**src/rtl/fb_port_arbiter.sv**
```systemverilog
// Single-port framebuffer BRAM arbiter: scanout reads win, TIA writes are buffered
// in a small FIFO with a starvation guard, and a clear engine fills the frame.
module fb_port_arbiter #(
  parameter int unsigned ADDR_WIDTH = 16,
  parameter int unsigned DATA_WIDTH = 7,
  parameter int unsigned FB_SIZE    = 38400,
  parameter int unsigned FIFO_DEPTH = 4,
  parameter int unsigned MAX_RD_RUN = 8
) (
  input  logic                  clk_i,
  input  logic                  rst_i,
  input  logic                  wr_i,
  input  logic [ADDR_WIDTH-1:0] wr_adr_i,
  input  logic [DATA_WIDTH-1:0] wr_dat_i,
  input  logic                  rd_req_i,
  input  logic [ADDR_WIDTH-1:0] rd_adr_i,
  output logic                  rd_ack_o,
  output logic                  rd_valid_o,
  output logic [DATA_WIDTH-1:0] rd_dat_o,
  input  logic                  clr_i,
  input  logic [DATA_WIDTH-1:0] clr_color_i,
  output logic                  busy_o,
  output logic                  fifo_full_o,
  output logic                  ovf_o,
  output logic [ADDR_WIDTH-1:0] mem_adr_o,
  output logic                  mem_we_o,
  output logic [DATA_WIDTH-1:0] mem_dat_o,
  input  logic [DATA_WIDTH-1:0] mem_dat_i
);

  localparam int unsigned PTR_W = (FIFO_DEPTH > 1) ? $clog2(FIFO_DEPTH) : 1;
  localparam int unsigned CNT_W = $clog2(FIFO_DEPTH + 1);
  localparam int unsigned RUN_W = $clog2(MAX_RD_RUN + 1);

  localparam logic [ADDR_WIDTH-1:0] FB_LAST  = ADDR_WIDTH'(FB_SIZE - 1);
  localparam logic [CNT_W-1:0]      CNT_FULL = CNT_W'(FIFO_DEPTH);
  localparam logic [RUN_W-1:0]      RUN_MAX  = RUN_W'(MAX_RD_RUN);

  typedef enum logic [1:0] {GNT_NONE, GNT_RD, GNT_CLR, GNT_WR} grant_e;

  logic [ADDR_WIDTH-1:0] fifo_adr_q [FIFO_DEPTH];
  logic [DATA_WIDTH-1:0] fifo_dat_q [FIFO_DEPTH];

  logic [PTR_W-1:0]      wr_ptr_q, wr_ptr_d;
  logic [PTR_W-1:0]      rd_ptr_q, rd_ptr_d;
  logic [CNT_W-1:0]      count_q, count_d;
  logic                  full_q, full_d;
  logic                  ovf_q, ovf_d;
  logic [RUN_W-1:0]      run_q, run_d;
  logic                  busy_q, busy_d;
  logic [ADDR_WIDTH-1:0] clr_cnt_q, clr_cnt_d;
  logic [DATA_WIDTH-1:0] clr_col_q, clr_col_d;
  logic                  rd_valid_q, rd_valid_d;

  grant_e grant;
  logic   fifo_empty;
  logic   force_wr;
  logic   wr_in_range;
  logic   push_ok;
  logic   pop;

  assign fifo_empty  = (count_q == '0);
  assign force_wr    = (run_q == RUN_MAX) && !fifo_empty;
  assign wr_in_range = (wr_adr_i <= FB_LAST);
  assign push_ok     = !rst_i && wr_i && wr_in_range && !full_q;
  assign pop         = (grant == GNT_WR);

  // Port grant; nothing is granted in a reset cycle so the BRAM is never written then.
  always_comb begin
    grant = GNT_NONE;
    if (!rst_i) begin
      if (force_wr)        grant = GNT_WR;
      else if (rd_req_i)   grant = GNT_RD;
      else if (busy_q)     grant = GNT_CLR;
      else if (!fifo_empty) grant = GNT_WR;
    end
  end

  always_comb begin
    mem_adr_o = '0;
    mem_we_o  = 1'b0;
    mem_dat_o = '0;
    case (grant)
      GNT_RD:  mem_adr_o = rd_adr_i;
      GNT_CLR: begin
        mem_adr_o = clr_cnt_q;
        mem_we_o  = 1'b1;
        mem_dat_o = clr_col_q;
      end
      GNT_WR: begin
        mem_adr_o = fifo_adr_q[rd_ptr_q];
        mem_we_o  = 1'b1;
        mem_dat_o = fifo_dat_q[rd_ptr_q];
      end
      default: ;
    endcase
  end

  assign rd_ack_o    = (grant == GNT_RD);
  assign rd_valid_o  = rd_valid_q;
  assign rd_dat_o    = rd_valid_q ? mem_dat_i : '0;
  assign busy_o      = busy_q;
  assign fifo_full_o = full_q;
  assign ovf_o       = ovf_q;

  always_comb begin
    wr_ptr_d   = wr_ptr_q;
    rd_ptr_d   = rd_ptr_q;
    count_d    = count_q;
    ovf_d      = ovf_q;
    run_d      = run_q;
    busy_d     = busy_q;
    clr_cnt_d  = clr_cnt_q;
    clr_col_d  = clr_col_q;
    rd_valid_d = (grant == GNT_RD);

    if (push_ok) wr_ptr_d = wr_ptr_q + PTR_W'(1);
    if (pop)     rd_ptr_d = rd_ptr_q + PTR_W'(1);
    case ({push_ok, pop})
      2'b10:   count_d = count_q + CNT_W'(1);
      2'b01:   count_d = count_q - CNT_W'(1);
      default: ;
    endcase
    full_d = (count_d == CNT_FULL);

    // Fullness is judged at cycle start, so a same-cycle pop does not rescue the write.
    if (wr_i && wr_in_range && full_q) ovf_d = 1'b1;

    if (pop || fifo_empty)                     run_d = '0;
    else if (grant == GNT_RD && run_q != RUN_MAX) run_d = run_q + RUN_W'(1);

    if (grant == GNT_CLR) begin
      if (clr_cnt_q == FB_LAST) busy_d    = 1'b0;
      else                      clr_cnt_d = clr_cnt_q + ADDR_WIDTH'(1);
    end
    if (clr_i && !busy_q) begin
      busy_d    = 1'b1;
      clr_cnt_d = '0;
      clr_col_d = clr_color_i;
    end
  end

  always_ff @(posedge clk_i) begin
    if (rst_i) begin
      wr_ptr_q   <= '0;
      rd_ptr_q   <= '0;
      count_q    <= '0;
      full_q     <= 1'b0;
      ovf_q      <= 1'b0;
      run_q      <= '0;
      busy_q     <= 1'b0;
      clr_cnt_q  <= '0;
      clr_col_q  <= '0;
      rd_valid_q <= 1'b0;
    end else begin
      wr_ptr_q   <= wr_ptr_d;
      rd_ptr_q   <= rd_ptr_d;
      count_q    <= count_d;
      full_q     <= full_d;
      ovf_q      <= ovf_d;
      run_q      <= run_d;
      busy_q     <= busy_d;
      clr_cnt_q  <= clr_cnt_d;
      clr_col_q  <= clr_col_d;
      rd_valid_q <= rd_valid_d;
    end
  end

  // FIFO payload storage needs no reset; occupancy is tracked by the pointers.
  always_ff @(posedge clk_i) begin
    if (push_ok) begin
      fifo_adr_q[wr_ptr_q] <= wr_adr_i;
      fifo_dat_q[wr_ptr_q] <= wr_dat_i;
    end
  end

endmodule

```
**config.mk**
```make
export PLATFORM = asap7
export DESIGN_NAME = fb_port_arbiter
export DESIGN_NICKNAME = d
export VERILOG_FILES = /design/src/rtl/fb_port_arbiter.sv
export SDC_FILE = /design/constraint.sdc
export NUM_CORES = 1
export LEC_CHECK = 0
export ABC_AREA = 1
export BUFFER_PORTS_ARGS = -buffer_cell BUFx2_ASAP7_75t_R
export CORE_ASPECT_RATIO = 0.8
export CORE_MARGIN = 1.2
export CORE_UTILIZATION = 58
export CORNER = WC
export CTS_BUF_LIST = BUFx4_ASAP7_75t_R BUFx8_ASAP7_75t_R
export DETAILED_ROUTE_END_ITERATION = 8
export PLACE_DENSITY = 0.87
export RECOVER_POWER = 25
export SYNTH_ARGS = -nofsm -noshare
export SYNTH_HDL_FRONTEND = slang
export SYNTH_SLANG_ARGS = --single-unit
```
**constraint.sdc**
```tcl
# times in ps, capacitances in fF
create_clock -name clk_i -period 710 [get_ports clk_i]
set_clock_uncertainty 5 [all_clocks]
set_input_delay 142 -clock clk_i [delete_from_list [all_inputs] [get_ports clk_i]]
set_output_delay 142 -clock clk_i [all_outputs]
set_load 5 [all_outputs]
```
**asap7_excerpts/config.mk**
```make
# Some lines of asap7/config.mk
# A value set with ?= is a default, which the design's own settings replace.
export DONT_USE_CELLS          = *x1p*_ASAP7* *xp*_ASAP7*
export DONT_USE_CELLS          += SDF* ICG*
export IO_PLACER_H             ?= M4
export IO_PLACER_V             ?= M5
export MIN_ROUTING_LAYER       ?= M2
export MIN_CLK_ROUTING_LAYER   ?= M4
export MAX_ROUTING_LAYER       ?= M7
```
**asap7_excerpts/tech.lef**
```lef
# Some lines of asap7/lef/asap7_tech_1x_201209.lef
LAYER M1
  TYPE ROUTING ;
  DIRECTION VERTICAL ;
  PITCH 0.036 ;
  WIDTH 0.018 ;
END M1
LAYER M2
  TYPE ROUTING ;
  DIRECTION HORIZONTAL ;
  WIDTH 0.018 ;
  PITCH 0.045 0.036 ;
END M2
LAYER M3
  TYPE ROUTING ;
  DIRECTION VERTICAL ;
  PITCH 0.036 ;
  WIDTH 0.018 ;
END M3
LAYER M4
  TYPE ROUTING ;
  DIRECTION HORIZONTAL ;
  PITCH 0.048 ;
  WIDTH 0.024 ;
END M4
LAYER M5
  TYPE ROUTING ;
  DIRECTION VERTICAL ;
  PITCH 0.048 ;
  WIDTH 0.024 ;
END M5
LAYER M6
  TYPE ROUTING ;
  DIRECTION HORIZONTAL ;
  PITCH 0.064 ;
  WIDTH 0.032 ;
END M6
LAYER M7
  TYPE ROUTING ;
  DIRECTION VERTICAL ;
  PITCH 0.064 ;
  WIDTH 0.032 ;
  TYPE ROUTING ;
  DIRECTION VERTICAL ;
END M7
# Some lines of asap7/lef/asap7sc7p5t_28_R_1x_220121a.lef
SITE asap7sc7p5t
  CLASS CORE ;
  SIZE 0.054 BY 0.270 ;
END asap7sc7p5t
```
**asap7_excerpts/setRC.tcl**
```tcl
# Some lines of asap7/setRC.tcl
# Resistance in kohm and capacitance in fF, per um of wire. Final timing uses extracted values instead.
set_layer_rc -layer M2 -resistance 4.62311E-02 -capacitance 1.84542E-01
set_layer_rc -layer M3 -resistance 3.63251E-02 -capacitance 1.53955E-01
set_layer_rc -layer M4 -resistance 2.03083E-02 -capacitance 1.89434E-01
set_layer_rc -layer M5 -resistance 1.93005E-02 -capacitance 1.71593E-01
set_layer_rc -layer M6 -resistance 1.18619E-02 -capacitance 1.76146E-01
set_layer_rc -layer M7 -resistance 1.25311E-02 -capacitance 1.47030E-01
set_wire_rc -signal -resistance 3.23151E-02 -capacitance 1.73323E-01
set_wire_rc -clock -resistance 5.13971E-02 -capacitance 1.44549E-01
```
**asap7_excerpts/cells.lib**
```liberty
/* Parts of the Liberty data used for synthesis and timing (excerpt, values as in the source). It
   holds, for a selection of cell families, the type with the most total area after synthesis of the
   first run. It also covers part of the worst setup path after synthesis of the first run. Delay
   tables are given for some arcs of that path, cut to the rows and columns near its slews and
   loads. Where several tables fit an arc's edges, the slowest sets its delay; tables that set no
   delay on this path are left out. Units and nominal conditions, the same in each file, are given
   once. Everything else is left out. */
/* asap7/lib/NLDM/asap7sc7p5t_AO_RVT_SS_nldm_211120.lib.gz */
library (asap7sc7p5t_AO_RVT_SS_nldm_211120) {
  delay_model : table_lookup;
  capacitive_load_unit (1,ff);
  leakage_power_unit : "1pW";
  time_unit : "1ps";
  voltage_unit : "1V";
  nom_temperature : 100;
  nom_voltage : 0.63;
  operating_conditions (PVT_0P63V_100C) {
    process : 1;
    temperature : 100;
    voltage : 0.63;
  }
  cell (AO21x1_ASAP7_75t_R) {
    area : 0.08748;
    leakage_power () {
      value : 1595.57;
    }
    pin (Y) {
      direction : output;
      function : "(A1 * A2) + (B)";
    }
    pin (A1) {
      direction : input;
      capacitance : 0.514506;
      rise_capacitance : 0.514506;
      fall_capacitance : 0.50706;
    }
    pin (A2) {
      direction : input;
      capacitance : 0.528252;
      rise_capacitance : 0.528014;
      fall_capacitance : 0.528252;
    }
    pin (B) {
      direction : input;
      capacitance : 0.529141;
      rise_capacitance : 0.525341;
      fall_capacitance : 0.529141;
    }
  }
}
/* asap7/lib/NLDM/asap7sc7p5t_INVBUF_RVT_SS_nldm_220122.lib.gz */
library (asap7sc7p5t_INVBUF_RVT_SS_nldm_211120) {
  lu_table_template (delay_template_7x7_x1) {
    variable_1 : input_net_transition;
    variable_2 : total_output_net_capacitance;
  }
  cell (BUFx6f_ASAP7_75t_R) {
    area : 0.1458;
    pin (Y) {
      direction : output;
      function : "A";
      timing () {
        related_pin : "A";
        timing_sense : positive_unate;
        timing_type : combinational;
        cell_fall (delay_template_7x7_x1) {
          index_1 ("5, 10, 20, 40");
          index_2 ("5.76, 11.52, 23.04");
          values ( \
            "26.8166, 32.4494, 42.4492", \
            "28.6431, 34.2268, 44.2316", \
            "32.1925, 37.8381, 47.8333", \
            "39.0962, 44.7122, 54.6717" \
          );
        }
      }
    }
    pin (A) {
      direction : input;
      capacitance : 1.11924;
      rise_capacitance : 1.11924;
      fall_capacitance : 1.11802;
    }
  }
  cell (INVx2_ASAP7_75t_R) {
    area : 0.05832;
    pin (Y) {
      direction : output;
      function : "!A";
      timing () {
        related_pin : "A";
        timing_sense : negative_unate;
        timing_type : combinational;
        cell_fall (delay_template_7x7_x1) {
          index_1 ("80, 160");
          index_2 ("1.44, 2.88");
          values ( \
            "23.0666, 31.2309", \
            "31.041, 42.288" \
          );
        }
      }
    }
    pin (A) {
      direction : input;
      capacitance : 1.10936;
      rise_capacitance : 1.10936;
      fall_capacitance : 1.10765;
    }
  }
}
/* asap7/lib/NLDM/asap7sc7p5t_OA_RVT_SS_nldm_211120.lib.gz */
library (asap7sc7p5t_OA_RVT_SS_nldm_211120) {
  lu_table_template (delay_template_7x7_x1) {
    variable_1 : input_net_transition;
    variable_2 : total_output_net_capacitance;
  }
  cell (OA21x2_ASAP7_75t_R) {
    area : 0.10206;
    leakage_power () {
      value : 2495.68;
    }
    pin (Y) {
      direction : output;
      function : "(A1 * B) + (A2 * B)";
    }
    pin (A1) {
      direction : input;
      capacitance : 0.513005;
      rise_capacitance : 0.508331;
      fall_capacitance : 0.513005;
    }
    pin (A2) {
      direction : input;
      capacitance : 0.542924;
      rise_capacitance : 0.542924;
      fall_capacitance : 0.542145;
    }
    pin (B) {
      direction : input;
      capacitance : 0.531608;
      rise_capacitance : 0.531608;
      fall_capacitance : 0.525547;
    }
  }
  cell (OAI21x1_ASAP7_75t_R) {
    area : 0.11664;
    pin (Y) {
      direction : output;
      function : "(!A1 * !A2) + (!B)";
      timing () {
        related_pin : "B";
        timing_sense : negative_unate;
        timing_type : combinational;
        when : "(!A1 * A2)";
        cell_fall (delay_template_7x7_x1) {
          index_1 ("10, 20, 40, 80");
          index_2 ("0.72, 1.44, 2.88, 5.76");
          values ( \
            "12.956, 16.2643, 22.6897, 35.372", \
            "16.2831, 19.6217, 26.0018, 38.6751", \
            "21.2404, 25.5968, 32.918, 45.6785", \
            "27.8851, 33.9448, 43.7124, 59.3138" \
          );
        }
      }
    }
    pin (A1) {
      direction : input;
      capacitance : 1.02824;
      rise_capacitance : 1.02824;
      fall_capacitance : 1.01848;
    }
    pin (A2) {
      direction : input;
      capacitance : 0.874367;
      rise_capacitance : 0.874367;
      fall_capacitance : 0.872499;
    }
    pin (B) {
      direction : input;
      capacitance : 1.16756;
      rise_capacitance : 1.16664;
      fall_capacitance : 1.16756;
    }
  }
}
/* asap7/lib/NLDM/asap7sc7p5t_SEQ_RVT_SS_nldm_220123.lib */
library (asap7sc7p5t_SEQ_RVT_SS_nldm_220123) {
  cell (DFFHQNx1_ASAP7_75t_R) {
    area : 0.2916;
    leakage_power () {
      value : 3148.24;
    }
    pin (QN) {
      direction : output;
      function : "IQN";
    }
    pin (CLK) {
      direction : input;
      capacitance : 0.446638;
      rise_capacitance : 0.446567;
      fall_capacitance : 0.446638;
    }
    pin (D) {
      direction : input;
      capacitance : 0.524726;
      rise_capacitance : 0.524726;
      fall_capacitance : 0.518657;
    }
    ff (IQN,IQNN) {
      clocked_on : "CLK";
      next_state : "!D";
    }
  }
}
/* asap7/lib/NLDM/asap7sc7p5t_SIMPLE_RVT_SS_nldm_211120.lib.gz */
library (asap7sc7p5t_SIMPLE_RVT_SS_nldm_211120) {
  lu_table_template (delay_template_7x7_x1) {
    variable_1 : input_net_transition;
    variable_2 : total_output_net_capacitance;
  }
  cell (NAND2x1_ASAP7_75t_R) {
    area : 0.08748;
    leakage_power () {
      value : 1019.9;
    }
    pin (Y) {
      direction : output;
      function : "(!A) + (!B)";
    }
    pin (A) {
      direction : input;
      capacitance : 0.924899;
      rise_capacitance : 0.924899;
      fall_capacitance : 0.89242;
    }
    pin (B) {
      direction : input;
      capacitance : 0.924444;
      rise_capacitance : 0.924352;
      fall_capacitance : 0.924444;
    }
  }
  cell (NAND2x2_ASAP7_75t_R) {
    area : 0.1458;
    pin (Y) {
      direction : output;
      function : "(!A) + (!B)";
      timing () {
        related_pin : "A";
        timing_sense : negative_unate;
        timing_type : combinational;
        cell_rise (delay_template_7x7_x1) {
          index_1 ("20, 40");
          index_2 ("1.44, 2.88, 5.76");
          values ( \
            "20.1572, 24.9434, 34.3372", \
            "26.9107, 32.4294, 42.0363" \
          );
        }
      }
    }
    pin (A) {
      direction : input;
      capacitance : 1.79122;
      rise_capacitance : 1.79122;
      fall_capacitance : 1.73033;
    }
    pin (B) {
      direction : input;
      capacitance : 1.91095;
      rise_capacitance : 1.91095;
      fall_capacitance : 1.90864;
    }
  }
}
```
Cells and area after synthesis of the first run, for the excerpt's cell types
instances and area
  library cell      count  area (um2)
  DFFHQNx1          132    38.491
  AO21x1            126    11.022
  NAND2x1           84     7.348
  OA21x2            70     7.144
  OAI21x1           17     1.983
  NAND2x2           9      1.312
  BUFx6f            5      0.729
  INVx2             3      0.175
  other types (26)  300    27.002
  all cells         746    95.207

Slew, load and delay along the worst setup path after synthesis of the first run
OpenSTA, ideal clock, no wires.

launch
  path type = input to output
  input arrival = 142.0 ps

arc by arc
  library cell  pins   edges       slew at the input (ps)  load capacitance (fF)  cell delay (ps)
  BUFx6f        A->Y   fall->fall  0.0                     7.65                   26.9
  INVx3         A->Y   fall->rise  20.1                    4.58                   20.2
  OAI21x1       B->Y   rise->fall  26.6                    2.22                   25.2
  AOI21x1       B->Y   fall->rise  36.5                    8.93                   77.3
  INVx2         A->Y   rise->fall  135.2                   1.73                   30.6
  NAND2x2       A->Y   fall->rise  35.3                    5.67                   39.9
  INVx3         A->Y   rise->fall  53.5                    4.75                   26.8
  BUFx6f        A->Y   fall->fall  28.3                    9.02                   38.2
  AO221x2       B2->Y  fall->fall  22.6                    5.00                   70.5

at the end point
  data arrival time = 497.7 ps
  required time = 563.0 ps
  setup slack = 65.3 ps

==> key figures, run 1 <==
Timing
  – Final worst-path setup slack: 11.6 ps
  – Max-Slew Margin vs Limit: -5.48%
  – Final period utilization: 98.4%
  – Slew Viols, Final: 94
  – Fmax: 1430 MHz
  – RSZ-0062 raised after global routing: yes
  – Total setup violations reported at the end of the flow: 0
  – Final worst path period need: 698 ps
  – Final hold violations: 0
  – Worst-margin pin slew: 338 ps

Route
  – Detailed-router iteration count before antenna repair: 4
  – Avg WL per Cell: 2.17 um
  – Final wirelength: 2020 um
  – Final ANT Viol Nets: 0
  – Violation count after the first detailed-route iteration: 216
  – Vias/cell: 7.40
  – Number of design rule violations left after detail routing: 0
  – Via total after detailed routing: 6,898

Worst setup path
  – Maximum fanout along the worst path: 9
  – Required arrival time at the worst endpoint: 563 ps
  – Worst-path cell chain: NAND2x1, NOR2x1, NAND2x2, NAND2x1, AND2x2, NAND2x2, INVx3, AO221x1, BUFx2
  – Buffers and inverters on the worst path: 2
  – Top cell family by delay on the critical path: simple AND/OR/NAND/NOR gates
  – Highest-delay cell along the critical path: DFFHQNx1
  – Largest incremental delay on the critical path: 95 ps
  – Worst setup SP type: flip-flop
  – Start-to-end type of the worst setup path: flip-flop to primary output
  – Endpoint arrival time on the critical path: 551 ps
  – Kind of capture point of the worst setup path: primary output
  – Setup slack, reg-to-reg: 137 ps

Clocking
  – Clock transition at the register clock pins on the worst setup and hold paths after CTS: 25 ps
  – Clock insertion delay at the later pin of the skew report: 116 ps
  – Count of H-tree levels built during CTS: 4
  – Worst-case clock buffer depth: 2
  – Root Buffer Master: BUFx4
  – Clock sinks: 132
  – CTS tree: built
  – Cts bufs inserted: 17

Yosys
  – Most used standard cells in the synthesized netlist: DFFHQNx1, AO21x1, NAND2x1
  – Most instantiated flip-flop cell in the synthesis netlist: DFFHQNx1
  – Post-synth top area share: 40.4%
  – Post-Synthesis Net Count: 805
  – Post-synthesis register bit count: 132
  – Sequential cell area fraction in the yosys report: 40.4%
  – Share of flip-flops with an asynchronous set or reset after synthesis: 0%
  – Library cell occupying the most area in the post-synthesis netlist: DFFHQNx1
  – Post-synthesis cell type count: 34
  – Most frequent cell after synthesis: DFFHQNx1
  – Number of instances in the synthesized netlist: 746
  – Biggest area contributors in the synthesized netlist: DFFHQNx1, AO21x1, NAND2x1
  – Post-synthesis average cell area: 0.128 um^2
  – Ys Warns: 1
  – Post-synthesis instance area: 95.2 um^2

Finish
  – Number of diodes added for antenna fixing: 0
  – Filler cell count: 754
  – Final instance area: 106 um^2
  – Layout overhead on the synthesized area: 11.8%
  – Ratio of cells with drive above 1 in the final layout: 34.1%
  – Net total in the final layout: 896

Placed design
  – Number of I/O port buffers: 93
  – Routability congestion estimate: 0.586
  – Total placed instance area: 101 um^2
  – Worst slack after detailed placement: 59.5 ps
  – Placed wire-length estimate after detailed placement: 1430 um

Global route
  – Maximum number of pins on one net before global-route repair: 47
  – Vias in the first global route: 6,288
  – First-pass GRT wire length: 3130 um
  – Final global-route overflow total: 0
  – Aggregate global-route resource usage: 10.4%

Power and ir drop
  – Final Power: 499 uW
  – Leakage: 1320 nW
  – Power density cells: 4680 nW/um^2
  – Peak supply drop: 1800 uV

Floorplan
  – Die Wd: 16.7 um
  – Total core area: 158 um^2
  – Die outline height: 13.9 um
  – I/O Pins: 94
  – Initial Util: 60.3%
  – Standard-cell row count: 41
  – Overall die area: 232 um^2

Status
  – Violations in the final reports: slew limit
  – Run status: complete, but fails checks

Flow run
  – MaxCap Viol Count: 0

Hold path
  – Classification of the worst-slack hold path: input pin to flip-flop
[final timing paths]
check	end	startpoint	cells after the start
min	fifo_dat_q[2][4]	wr_dat_i[4]	2
max	mem_adr_o[5]	run_q[2]	9
max reg2reg	fifo_full_o	run_q[2]	15
min reg2reg	fifo_adr_q[3][5]	fifo_adr_q[3][5]	2
[kinds of logic after synthesis]
kind of cell | after synthesis | share of synthesized area [%]
and+or+nand+nor | 214 | 21.8
DFF | 132 | 40.4
AOI/OAI and AO/OA | 268 | 28.5
xor gates and xnor gates | 1 | 0.168
adders and majority gates | 1 | 0.214
buffers and inverters | 130 | 8.82
[layer usage]
layer,wire length (um),track usage (%)
M7,0,0
M5,65,2.49
M3,956,20.2
M4,241,3.68
M6,0,0
M2,757,24.5
[flip-flops by register name, indices dropped and copies added (netlist names), named ones only]
register     count
fifo_adr_q      64
fifo_dat_q      28
clr_cnt_q       16
clr_col_q        7
run_q            4
count_q          3
rd_ptr_q         2
wr_ptr_q         2
busy_o           1
fifo_full_o      1
ovf_o            1
rd_valid_o       1
[placed cells by master (no fill, tap or decap), types with 7 or more instances in the layout]
cell	instances
DFFHQNx1	128
AO21x1	126
BUFx2	114
NAND2x1	84
OA21x2	70
INVx1	66
NOR2x1	61
AOI21x1	25
OAI21x1	17
AND3x1	17
BUFx8	16
AND2x2	15
BUFx3	11
NAND2x2	9
AO221x2	9
NAND3x1	9
INVx3	8
INVx2	8
AO221x1	7
AO32x1	7
OA211x2	7
[power by group]
| part | total [mW] | switching, mW | internal, mW |
|---|---|---|---|
| Sequential | 0.237 | 0.0170 | 0.220 |
| Combinational | 0.123 | 0.0604 | 0.0617 |
| Clock | 0.138 | 0.0684 | 0.0699 |
[layout make-up]
type | instances | area, um^2 | area share, %
Inverter | 73 | 3.37 | 3.16
Tap cell | 82 | 2.39 | 2.25
Timing Repair inverter | 1 | 0.0729 | 0.0685
Clock buffer | 18 | 3.00 | 2.82
Clock inverter | 14 | 1.06 | 1.00
Multi-Input combinational cell | 484 | 48.3 | 45.4
Sequential cell | 132 | 38.5 | 36.2
Timing Repair Buffer | 128 | 9.71 | 9.12
[stage by stage]
| step | hold slack (ps) | util (%) | std cells | TNS (ps) |
|---|---|---|---|---|
| 6_report | 58.1 | 67.5 | 932 | 0 |
| 5_1_grt | 51.7 | 67.5 | 932 | -59.7 |
| 4_1_cts | 56.8 | 67.2 | 925 | 0 |
| 3_5_place_dp | 90.9 | 63.7 | 878 | 0 |
| 3_3_place_gp | 91.0 | 63.7 | 878 | 0 |
| 2_1_floorplan | 89.0 | - | 746 | 0 |
[what timing repair did]
| item | CTS | global route |
|---|---|---|
| setup endpoints to repair | 18 | 23 |
| gates cloned | 0 | 1 |
| pin swaps | 2 | 1 |
| hold buffers | 0 | 0 |
| setup buffers | 15 | 6 |
| gates resized for setup | 4 | 6 |
Power figures use the tool's default switching activity.
==> inputs of run 2 (changes only) <==
--- a/config.mk
+++ b/config.mk
@@ -5,13 +5,13 @@
 export SDC_FILE = /design/constraint.sdc
 export NUM_CORES = 1
 export LEC_CHECK = 0
-export ABC_AREA = 1
 export BUFFER_PORTS_ARGS = -buffer_cell BUFx2_ASAP7_75t_R
-export CORE_ASPECT_RATIO = 0.8
+export CORE_ASPECT_RATIO = 2
 export CORE_MARGIN = 1.2
 export CORE_UTILIZATION = 58
 export CORNER = WC
 export CTS_BUF_LIST = BUFx4_ASAP7_75t_R BUFx8_ASAP7_75t_R
+export CTS_CLUSTER_SIZE = 40
 export DETAILED_ROUTE_END_ITERATION = 8
 export PLACE_DENSITY = 0.87
 export RECOVER_POWER = 25
==> run 2 against run 1 <==
- the flow now finishes without violations
- non-clock buffer count shrank 14
- die area shrank 1.0%
- clock power grew 7%
- sequential power grew 3%
- cell count grew 2.9%
- setup slack gained 3.2 ps
- critical path type unchanged
- critical endpoint is now mem_adr_o[6]
==> key figures, run 2 <==
Worst setup path
  – Largest incremental delay on the critical path: 111 ps (+16 ps)
  – Required arrival time at the worst endpoint: 563 ps (about the same)
  – Endpoint arrival time on the critical path: 548 ps (-3 ps)
  – Origin of the critical flop-to-flop path: count_q[1]
  – Kind of capture point of the worst setup path: primary output
  – Worst reg-to-reg path cell count: 10 (-5)
  – Maximum fanout along the worst path: 64 (+55)
  – Buffers and inverters on the worst path: 2 (unchanged)
  – Top cell family by delay on the critical path: compound AO/OA/AOI/OAI gates
  – Highest-delay cell along the critical path: DFFHQNx3
  – Worst setup SP type: flip-flop
  – Cell count along the critical path: 5 (-4)
  – Start-to-end type of the worst setup path: flip-flop to primary output
  – Worst-path cell chain: BUFx10, OA211x2, AO21x1, AO222x2, BUFx2

Clocking
  – Worst-case clock buffer depth: 2 (unchanged)
  – Cts bufs inserted: 17 (unchanged)
  – Clock transition at the register clock pins on the worst setup and hold paths after CTS: 25 ps (about the same)
  – CTS tree: built
  – Clock sinks: 132 (unchanged)
  – Count of H-tree levels built during CTS: 4 (unchanged)
  – Root Buffer Master: BUFx4
  – Clock insertion delay at the later pin of the skew report: 116 ps (about the same)

Yosys
  – Post-synthesis cell type count: 28 (-18%)
  – Library cell occupying the most area in the post-synthesis netlist: DFFHQNx1
  – Number of instances in the synthesized netlist: 741 (-0.67%)
  – Sequential cell area fraction in the yosys report: 41.6% (+1.2 points)
  – Post-synth top area share: 41.6% (+1.2 points)
  – Share of flip-flops with an asynchronous set or reset after synthesis: 0% (unchanged)
  – Biggest area contributors in the synthesized netlist: DFFHQNx1, AO21x1, NAND2x1
  – Post-synthesis instance area: 92.4 um^2 (-2.9%)
  – Post-synthesis register bit count: 132 (unchanged)
  – Most frequent cell after synthesis: DFFHQNx1
  – Most instantiated flip-flop cell in the synthesis netlist: DFFHQNx1
  – Most used standard cells in the synthesized netlist: DFFHQNx1, AO21x1, INVx1
  – Post-Synthesis Net Count: 800 (-0.62%)
  – Post-synthesis average cell area: 0.125 um^2 (-2.3%)
  – Ys Warns: 1 (unchanged)

Flow run
  – MaxCap Viol Count: 0 (unchanged)

Route
  – Final ANT Viol Nets: 0 (unchanged)
  – Avg WL per Cell: 1.93 um (-11%)
  – Vias/cell: 6.93 (-6.4%)
  – Violation count after the first detailed-route iteration: 138 (-36%)
  – Final wirelength: 1860 um (-8.1%)
  – Via total after detailed routing: 6,643 (-3.7%)
  – Detailed-router iteration count before antenna repair: 4 (unchanged)
  – Number of design rule violations left after detail routing: 0 (unchanged)

Global route
  – Aggregate global-route resource usage: 9.95% (-0.47 points)
  – First-pass GRT wire length: 2950 um (-6.0%)
  – Vias in the first global route: 6,292 (+0.064%)
  – Final global-route overflow total: 0 (unchanged)
  – Maximum number of pins on one net before global-route repair: 65 (+38%)

Timing
  – Worst-margin pin slew: 258 ps (-79.1 ps)
  – Max-Slew Margin vs Limit: 19.2% (+25 points)
  – Final hold violations: 0 (unchanged)
  – Slew Viols, Final: 0 (-100%)
  – Worst hold slack across all endpoints: 58.4 ps (+0.292 ps)
  – Final worst path period need: 695 ps (-3.23 ps)
  – Total setup violations reported at the end of the flow: 0 (unchanged)
  – Fmax: 1440 MHz (+0.47%)
  – Final period utilization: 97.9% (-0.46 points)
  – Final worst-path setup slack: 14.9 ps (+3.23 ps)

Placed design
  – Routability congestion estimate: 0.601 (+2.5%)
  – Number of I/O port buffers: 93 (unchanged)
  – Worst slack after detailed placement: 54.6 ps (-4.82 ps)
  – Placed wire-length estimate after detailed placement: 1340 um (-6.3%)

Floorplan
  – Die Wd: 11.3 um (-32%)
  – Total core area: 155 um^2 (-1.5%)
  – I/O Pins: 94 (unchanged)
  – Initial Util: 59.5% (-0.86 points)
  – Overall die area: 229 um^2 (-1.0%)
  – Die outline height: 20.3 um (+46%)
  – Standard-cell row count: 65 (+59%)

Power and ir drop
  – Peak supply drop: 1530 uV (-15%)
  – Leakage: 1310 nW (-0.24%)
  – Power density cells: 4790 nW/um^2 (+2.4%)

Finish
  – Number of flip-flops in the largest register: 64 (unchanged)
  – Ratio of cells with drive above 1 in the final layout: 32.7% (-1.4 points)
  – Commonest cells after routing, fill and taps aside: DFFHQNx1, AO21x1, BUFx2
  – Most common library cell in the layout ignoring fill and taps: DFFHQNx1
  – Register ranked first by flip-flop count: fifo_adr_q
  – Largest regs: fifo_adr_q: 64 flops, fifo_dat_q: 28 flops, clr_cnt_q: 16 flops
  – Layout overhead on the synthesized area: 13.9%
  – Number of diodes added for antenna fixing: 0 (unchanged)
  – Net total in the final layout: 875 (-2.3%)
  – Fin util: 67.7% (+0.24 points)
  – Filler cell count: 790 (+4.8%)

Hold path
  – Beginning of the worst hold path: rd_req_i
  – Classification of the worst-slack hold path: input pin to flip-flop
  – Count of cells along the worst hold path: 2 (unchanged)

Status
  – Run status: complete, no violations
[run 2: cell count changes after synthesis, moves of 20 or more]
| cell | previous run | this run |
|---|---|---|
| AND4x1 | 2 | 28 |
| OA21x2 | 70 | 30 |
| OA211x2 | 7 | 39 |
| INVx1 | 66 | 86 |
| AOI21x1 | 25 | 1 |
[run 2: final cells by class]
cell class              instances  area (um^2)  share of cell area [%]
multi-input cells             465         46.1                    43.8
flip-flops and latches        132         38.5                    36.6
repair buffers                114         8.62                    8.19
well taps                     130         3.79                    3.60
inverters                      86         3.78                    3.59
clock buffers                  20         3.43                    3.26
clock inverters                12        0.962                   0.914
[run 2: through the flow]
step / power [mW] / TNS, ps / cells / instance area (um^2)
floorplan: 0.343 / 0 / 741 / 92.4
global route: 0.518 / -1.58 / 959 / 105
finish: 0.505 / 0 / 959 / 105
CTS: 0.505 / 0 / 958 / 105
detailed placement: 0.362 / 0 / 924 / 100
global placement: 0.359 / 0 / 924 / 100
[run 2: repair_timing]
action	in CTS	in global routing
pin swaps	0	0
setup buffers	2	1
hold buffers	0	0
endpoints found under the setup margin	16	16
gates resized for setup	2	6
[run 2: worst paths after layout]
| check | endpoint | slack, ps |
|---|---|---|
| worst min-delay path | rd_valid_o | 58 |
| worst min register to register | fifo_adr_q[3][6] | 93 |
| worst max-delay path | mem_adr_o[6] | 15 |
| worst max register to register | fifo_full_o | 132 |
[run 2: cells by family after synthesis]
logic type | after synthesis | synth area share (%)
XOR/XNOR | 11 | 1.92
flip-flops | 132 | 41.6
AND/OR/NAND/NOR | 242 | 23.9
AO/OA/AOI/OAI | 211 | 23.6
adder cells (fa/ha/maj) | 1 | 0.221
buffers and inverters | 144 | 8.64
[run 2: where the power goes]
group	switching [mW]	leakage (nW)	total [mW]	internal, mW
Sequential	0.0210	391	0.245	0.224
Combinational	0.0483	843	0.113	0.0638
Clock	0.0681	79.2	0.147	0.0785
[run 2: worst reg2reg max path: stages (launching register included)]
cell	delay [ps]
DFFHQNx1	90
NAND3x1	61
AND2x2	63
OA21x2	66
NAND2x1	29
FAx1	42
INVx1	20
OA211x2	56
AO32x1	49
XOR2x2	47
AOI211x1	24
[run 2: routing by layer]
layer	vias up	wire [um]	track usage (%)
M5	0	74	3.77
M3	380	1010	22.4
M4	80	177	2.75
M7	-	0	0
M1	2662	-	-
M6	0	0	0
M2	3521	592	18.9
==> inputs of run 3 (changes only) <==
--- a/config.mk
+++ b/config.mk
@@ -6,15 +6,18 @@
 export NUM_CORES = 1
 export LEC_CHECK = 0
 export BUFFER_PORTS_ARGS = -buffer_cell BUFx2_ASAP7_75t_R
+export CELL_PAD_IN_SITES_DETAIL_PLACEMENT = 0
+export CELL_PAD_IN_SITES_GLOBAL_PLACEMENT = 1
 export CORE_ASPECT_RATIO = 2
 export CORE_MARGIN = 1.2
-export CORE_UTILIZATION = 58
+export CORE_UTILIZATION = 47
 export CORNER = WC
 export CTS_BUF_LIST = BUFx4_ASAP7_75t_R BUFx8_ASAP7_75t_R
 export CTS_CLUSTER_SIZE = 40
 export DETAILED_ROUTE_END_ITERATION = 8
-export PLACE_DENSITY = 0.87
+export PLACE_DENSITY = 0.89
 export RECOVER_POWER = 25
+export SLEW_MARGIN = 10
 export SYNTH_ARGS = -nofsm -noshare
 export SYNTH_HDL_FRONTEND = slang
 export SYNTH_SLANG_ARGS = --single-unit
==> run 3 against run 2 <==
- flip-flop and latch count stayed put
- via count is 2.0% lower
- critical endpoint is now mem_adr_o[10]
- maximum frequency is 0.32% higher
- utilization is 12 points lower
- combinational power hardly changed
- highest routed layer unchanged
- critical path depth is 1 higher
==> key figures, run 3 (synthesized netlist as in run 2, its figures left out) <==
Clocking
  – CTS tree: built
  – Cts bufs inserted: 17 (unchanged)
  – Clock sinks: 132 (unchanged)
  – Clock insertion delay at the later pin of the skew report: 114 ps (-2 ps)
  – Worst-case clock buffer depth: 2 (unchanged)
  – Root Buffer Master: BUFx4
  – Total of hold buffers inserted after clock tree synthesis: 0 (unchanged)
  – Clock transition at the register clock pins on the worst setup and hold paths after CTS: 24 ps (about the same)
  – Count of H-tree levels built during CTS: 4 (unchanged)

Power and ir drop
  – Leakage: 1310 nW (-0.16%)
  – Proportion of power drawn by the clock network: 29.3% (+0.2 points)
  – Power density cells: 4790 nW/um^2 (-0.14%)
  – Peak supply drop: 1430 uV (-6.6%)
  – Final Power: 506 uW (+0.29%)
  – Switching Fraction: 26.0% (-1.2 points)
  – Total internal power: 373 uW (+1.9%)
  – Combinational fraction of design power: 22.3% (about the same)
  – Portion of total power attributed to sequential cells: 48.4% (-0.2 points)
  – Switching power total: 132 uW (-4.1%)

Global route
  – Aggregate global-route resource usage: 8.35% (-1.6 points)
  – Final global-route overflow total: 0 (unchanged)
  – First-pass GRT wire length: 2970 um (+0.92%)
  – Vias in the first global route: 6,344 (+0.83%)
  – Maximum number of pins on one net before global-route repair: 42 (-35%)

Finish
  – Number of diodes added for antenna fixing: 0 (unchanged)
  – Most common library cell in the layout ignoring fill and taps: DFFHQNx1
  – Filler cell count: 1,020 (+29%)
  – Number of flip-flops in the largest register: 64 (unchanged)
  – Layout overhead on the synthesized area: 14.4%
  – Final instance area: 106 um^2 (+0.43%)
  – Ratio of cells with drive above 1 in the final layout: 32.8% (+0.12 points)
  – Fin util: 55.3% (-12 points)
  – Largest regs: fifo_adr_q: 64 flops, fifo_dat_q: 28 flops, clr_cnt_q: 16 flops
  – Commonest cells after routing, fill and taps aside: DFFHQNx1, AO21x1, BUFx2
  – Net total in the final layout: 878 (+0.34%)
  – Register ranked first by flip-flop count: fifo_adr_q

Worst setup path
  – Kind of capture point of the worst setup path: primary output
  – Endpoint arrival time on the critical path: 546 ps (-2 ps)
  – Buffers and inverters on the worst path: 2 (unchanged)
  – Top cell family by delay on the critical path: compound AO/OA/AOI/OAI gates
  – Worst setup SP type: flip-flop
  – Setup slack, reg-to-reg: 148 ps (+15 ps)
  – Largest incremental delay on the critical path: 92 ps (-18 ps)
  – Highest-delay cell along the critical path: DFFHQNx1
  – Start-to-end type of the worst setup path: flip-flop to primary output
  – Worst-path cell chain: NAND3x1, AND2x2, OA21x2, BUFx3, AO222x2, BUFx2
  – Required arrival time at the worst endpoint: 563 ps (about the same)
  – Maximum fanout along the worst path: 16 (-75%)

Floorplan
  – Total core area: 191 um^2 (+23%)
  – I/O Pins: 94 (unchanged)
  – Die Wd: 12.3 um (+8.7%)
  – Initial Util: 48.4% (-11 points)
  – Die outline height: 22.2 um (+9.8%)
  – Overall die area: 274 um^2 (+19%)
  – Standard-cell row count: 72 (+11%)

Timing
  – Total setup violations reported at the end of the flow: 0 (unchanged)
  – RSZ-0062 raised after global routing: no
  – Final hold violations: 0 (unchanged)
  – Final worst path period need: 693 ps (-2.19 ps)
  – Fmax: 1440 MHz (+0.32%)
  – Worst-margin pin slew: 204 ps (-54.8 ps)
  – Final period utilization: 97.6% (-0.31 points)
  – Worst hold slack across all endpoints: 62.6 ps (+4.24 ps)
  – Slew Viols, Final: 0 (unchanged)
  – Final sum of negative setup slack: 0 ps (unchanged)
  – Max-Slew Margin vs Limit: 36.4% (+17 points)

Route
  – Violation count after the first detailed-route iteration: 146 (+5.8%)
  – Avg WL per Cell: 1.93 um (about the same)
  – Vias/cell: 6.67 (-3.7%)
  – Number of design rule violations left after detail routing: 0 (unchanged)
  – Final wirelength: 1890 um (+1.7%)
  – Final ANT Viol Nets: 0 (unchanged)
  – Detailed-router iteration count before antenna repair: 4 (unchanged)
  – Via total after detailed routing: 6,512 (-2.0%)

Hold path
  – Classification of the worst-slack hold path: input pin to flip-flop

Placed design
  – Placed wire-length estimate after detailed placement: 1400 um (+4.5%)
  – Number of I/O port buffers: 93 (unchanged)
  – Total placed instance area: 101 um^2 (+0.44%)
  – Routability congestion estimate: 0.539 (-10%)

Flow run
  – MaxCap Viol Count: 0 (unchanged)

Status
  – Run status: complete, no violations
run 3: timing repair:
action	in CTS	in global routing
gates resized for setup	2	4
setup endpoints to repair	16	23
setup buffers	2	2
run 3: path summary, 6_finish.rpt:
check / startpoint / endpoint / cells after the start
max: count_q[2] / mem_adr_o[10] / 6
min: rd_req_i / rd_valid_o / 2
min reg2reg: fifo_adr_q[3][11] / fifo_adr_q[3][11] / 2
max reg2reg: count_q[1] / fifo_full_o / 10
run 3: worst reg2reg max path, stage delays in order, from the launching register on:
cell and delay, ps:
DFFHQNx1 87, NAND3x1 52, AND2x2 59, OA21x2 69, NAND2x1 29, FAx1 44, INVx1 20, OA211x2 57
AO32x1 49, XOR2x2 46, AOI211x1 22
run 3: final cells by class:
class                           instances  area [um^2]  share of cell area [%]
Clock buffer                           24         3.91                    3.70
Clock inverter                          8        0.598                   0.566
Inverter                               86         3.78                    3.57
Multi-Input combinational cell        465         46.0                    43.5
Sequential cell                       132         38.5                    36.4
Tap cell                              144         4.20                    3.97
Timing Repair Buffer                  117         8.70                    8.24
run 3: power by group through the flow:
| stage | combinational (mW) | sequential, mW | clock [mW] |
|---|---|---|---|
| after CTS | 0.113 | 0.245 | 0.150 |
| after global placement | 0.109 | 0.251 | 0 |
| final | 0.113 | 0.245 | 0.148 |
| after global routing | 0.118 | 0.247 | 0.155 |
| after detailed placement | 0.111 | 0.251 | 0 |
| after floorplan | 0.0941 | 0.249 | 0 |
run 3: stage by stage:
| step | instances | worst slack (ps) |
|---|---|---|
| floorplan | 741 | 32.5 |
| detailed placement | 940 | 63.0 |
| finish | 976 | 17.1 |
| CTS | 974 | 0.524 |
| global placement | 940 | 70.1 |
| global route | 976 | 0.384 |
run 3: routing by layer:
layer | routed length [um] | global-route usage (%)
M4 | 142 | 1.92
M2 | 643 | 16.1
M5 | 66 | 3.02
M7 | 0 | 0
M3 | 1030 | 19.0
M6 | 0 | 0
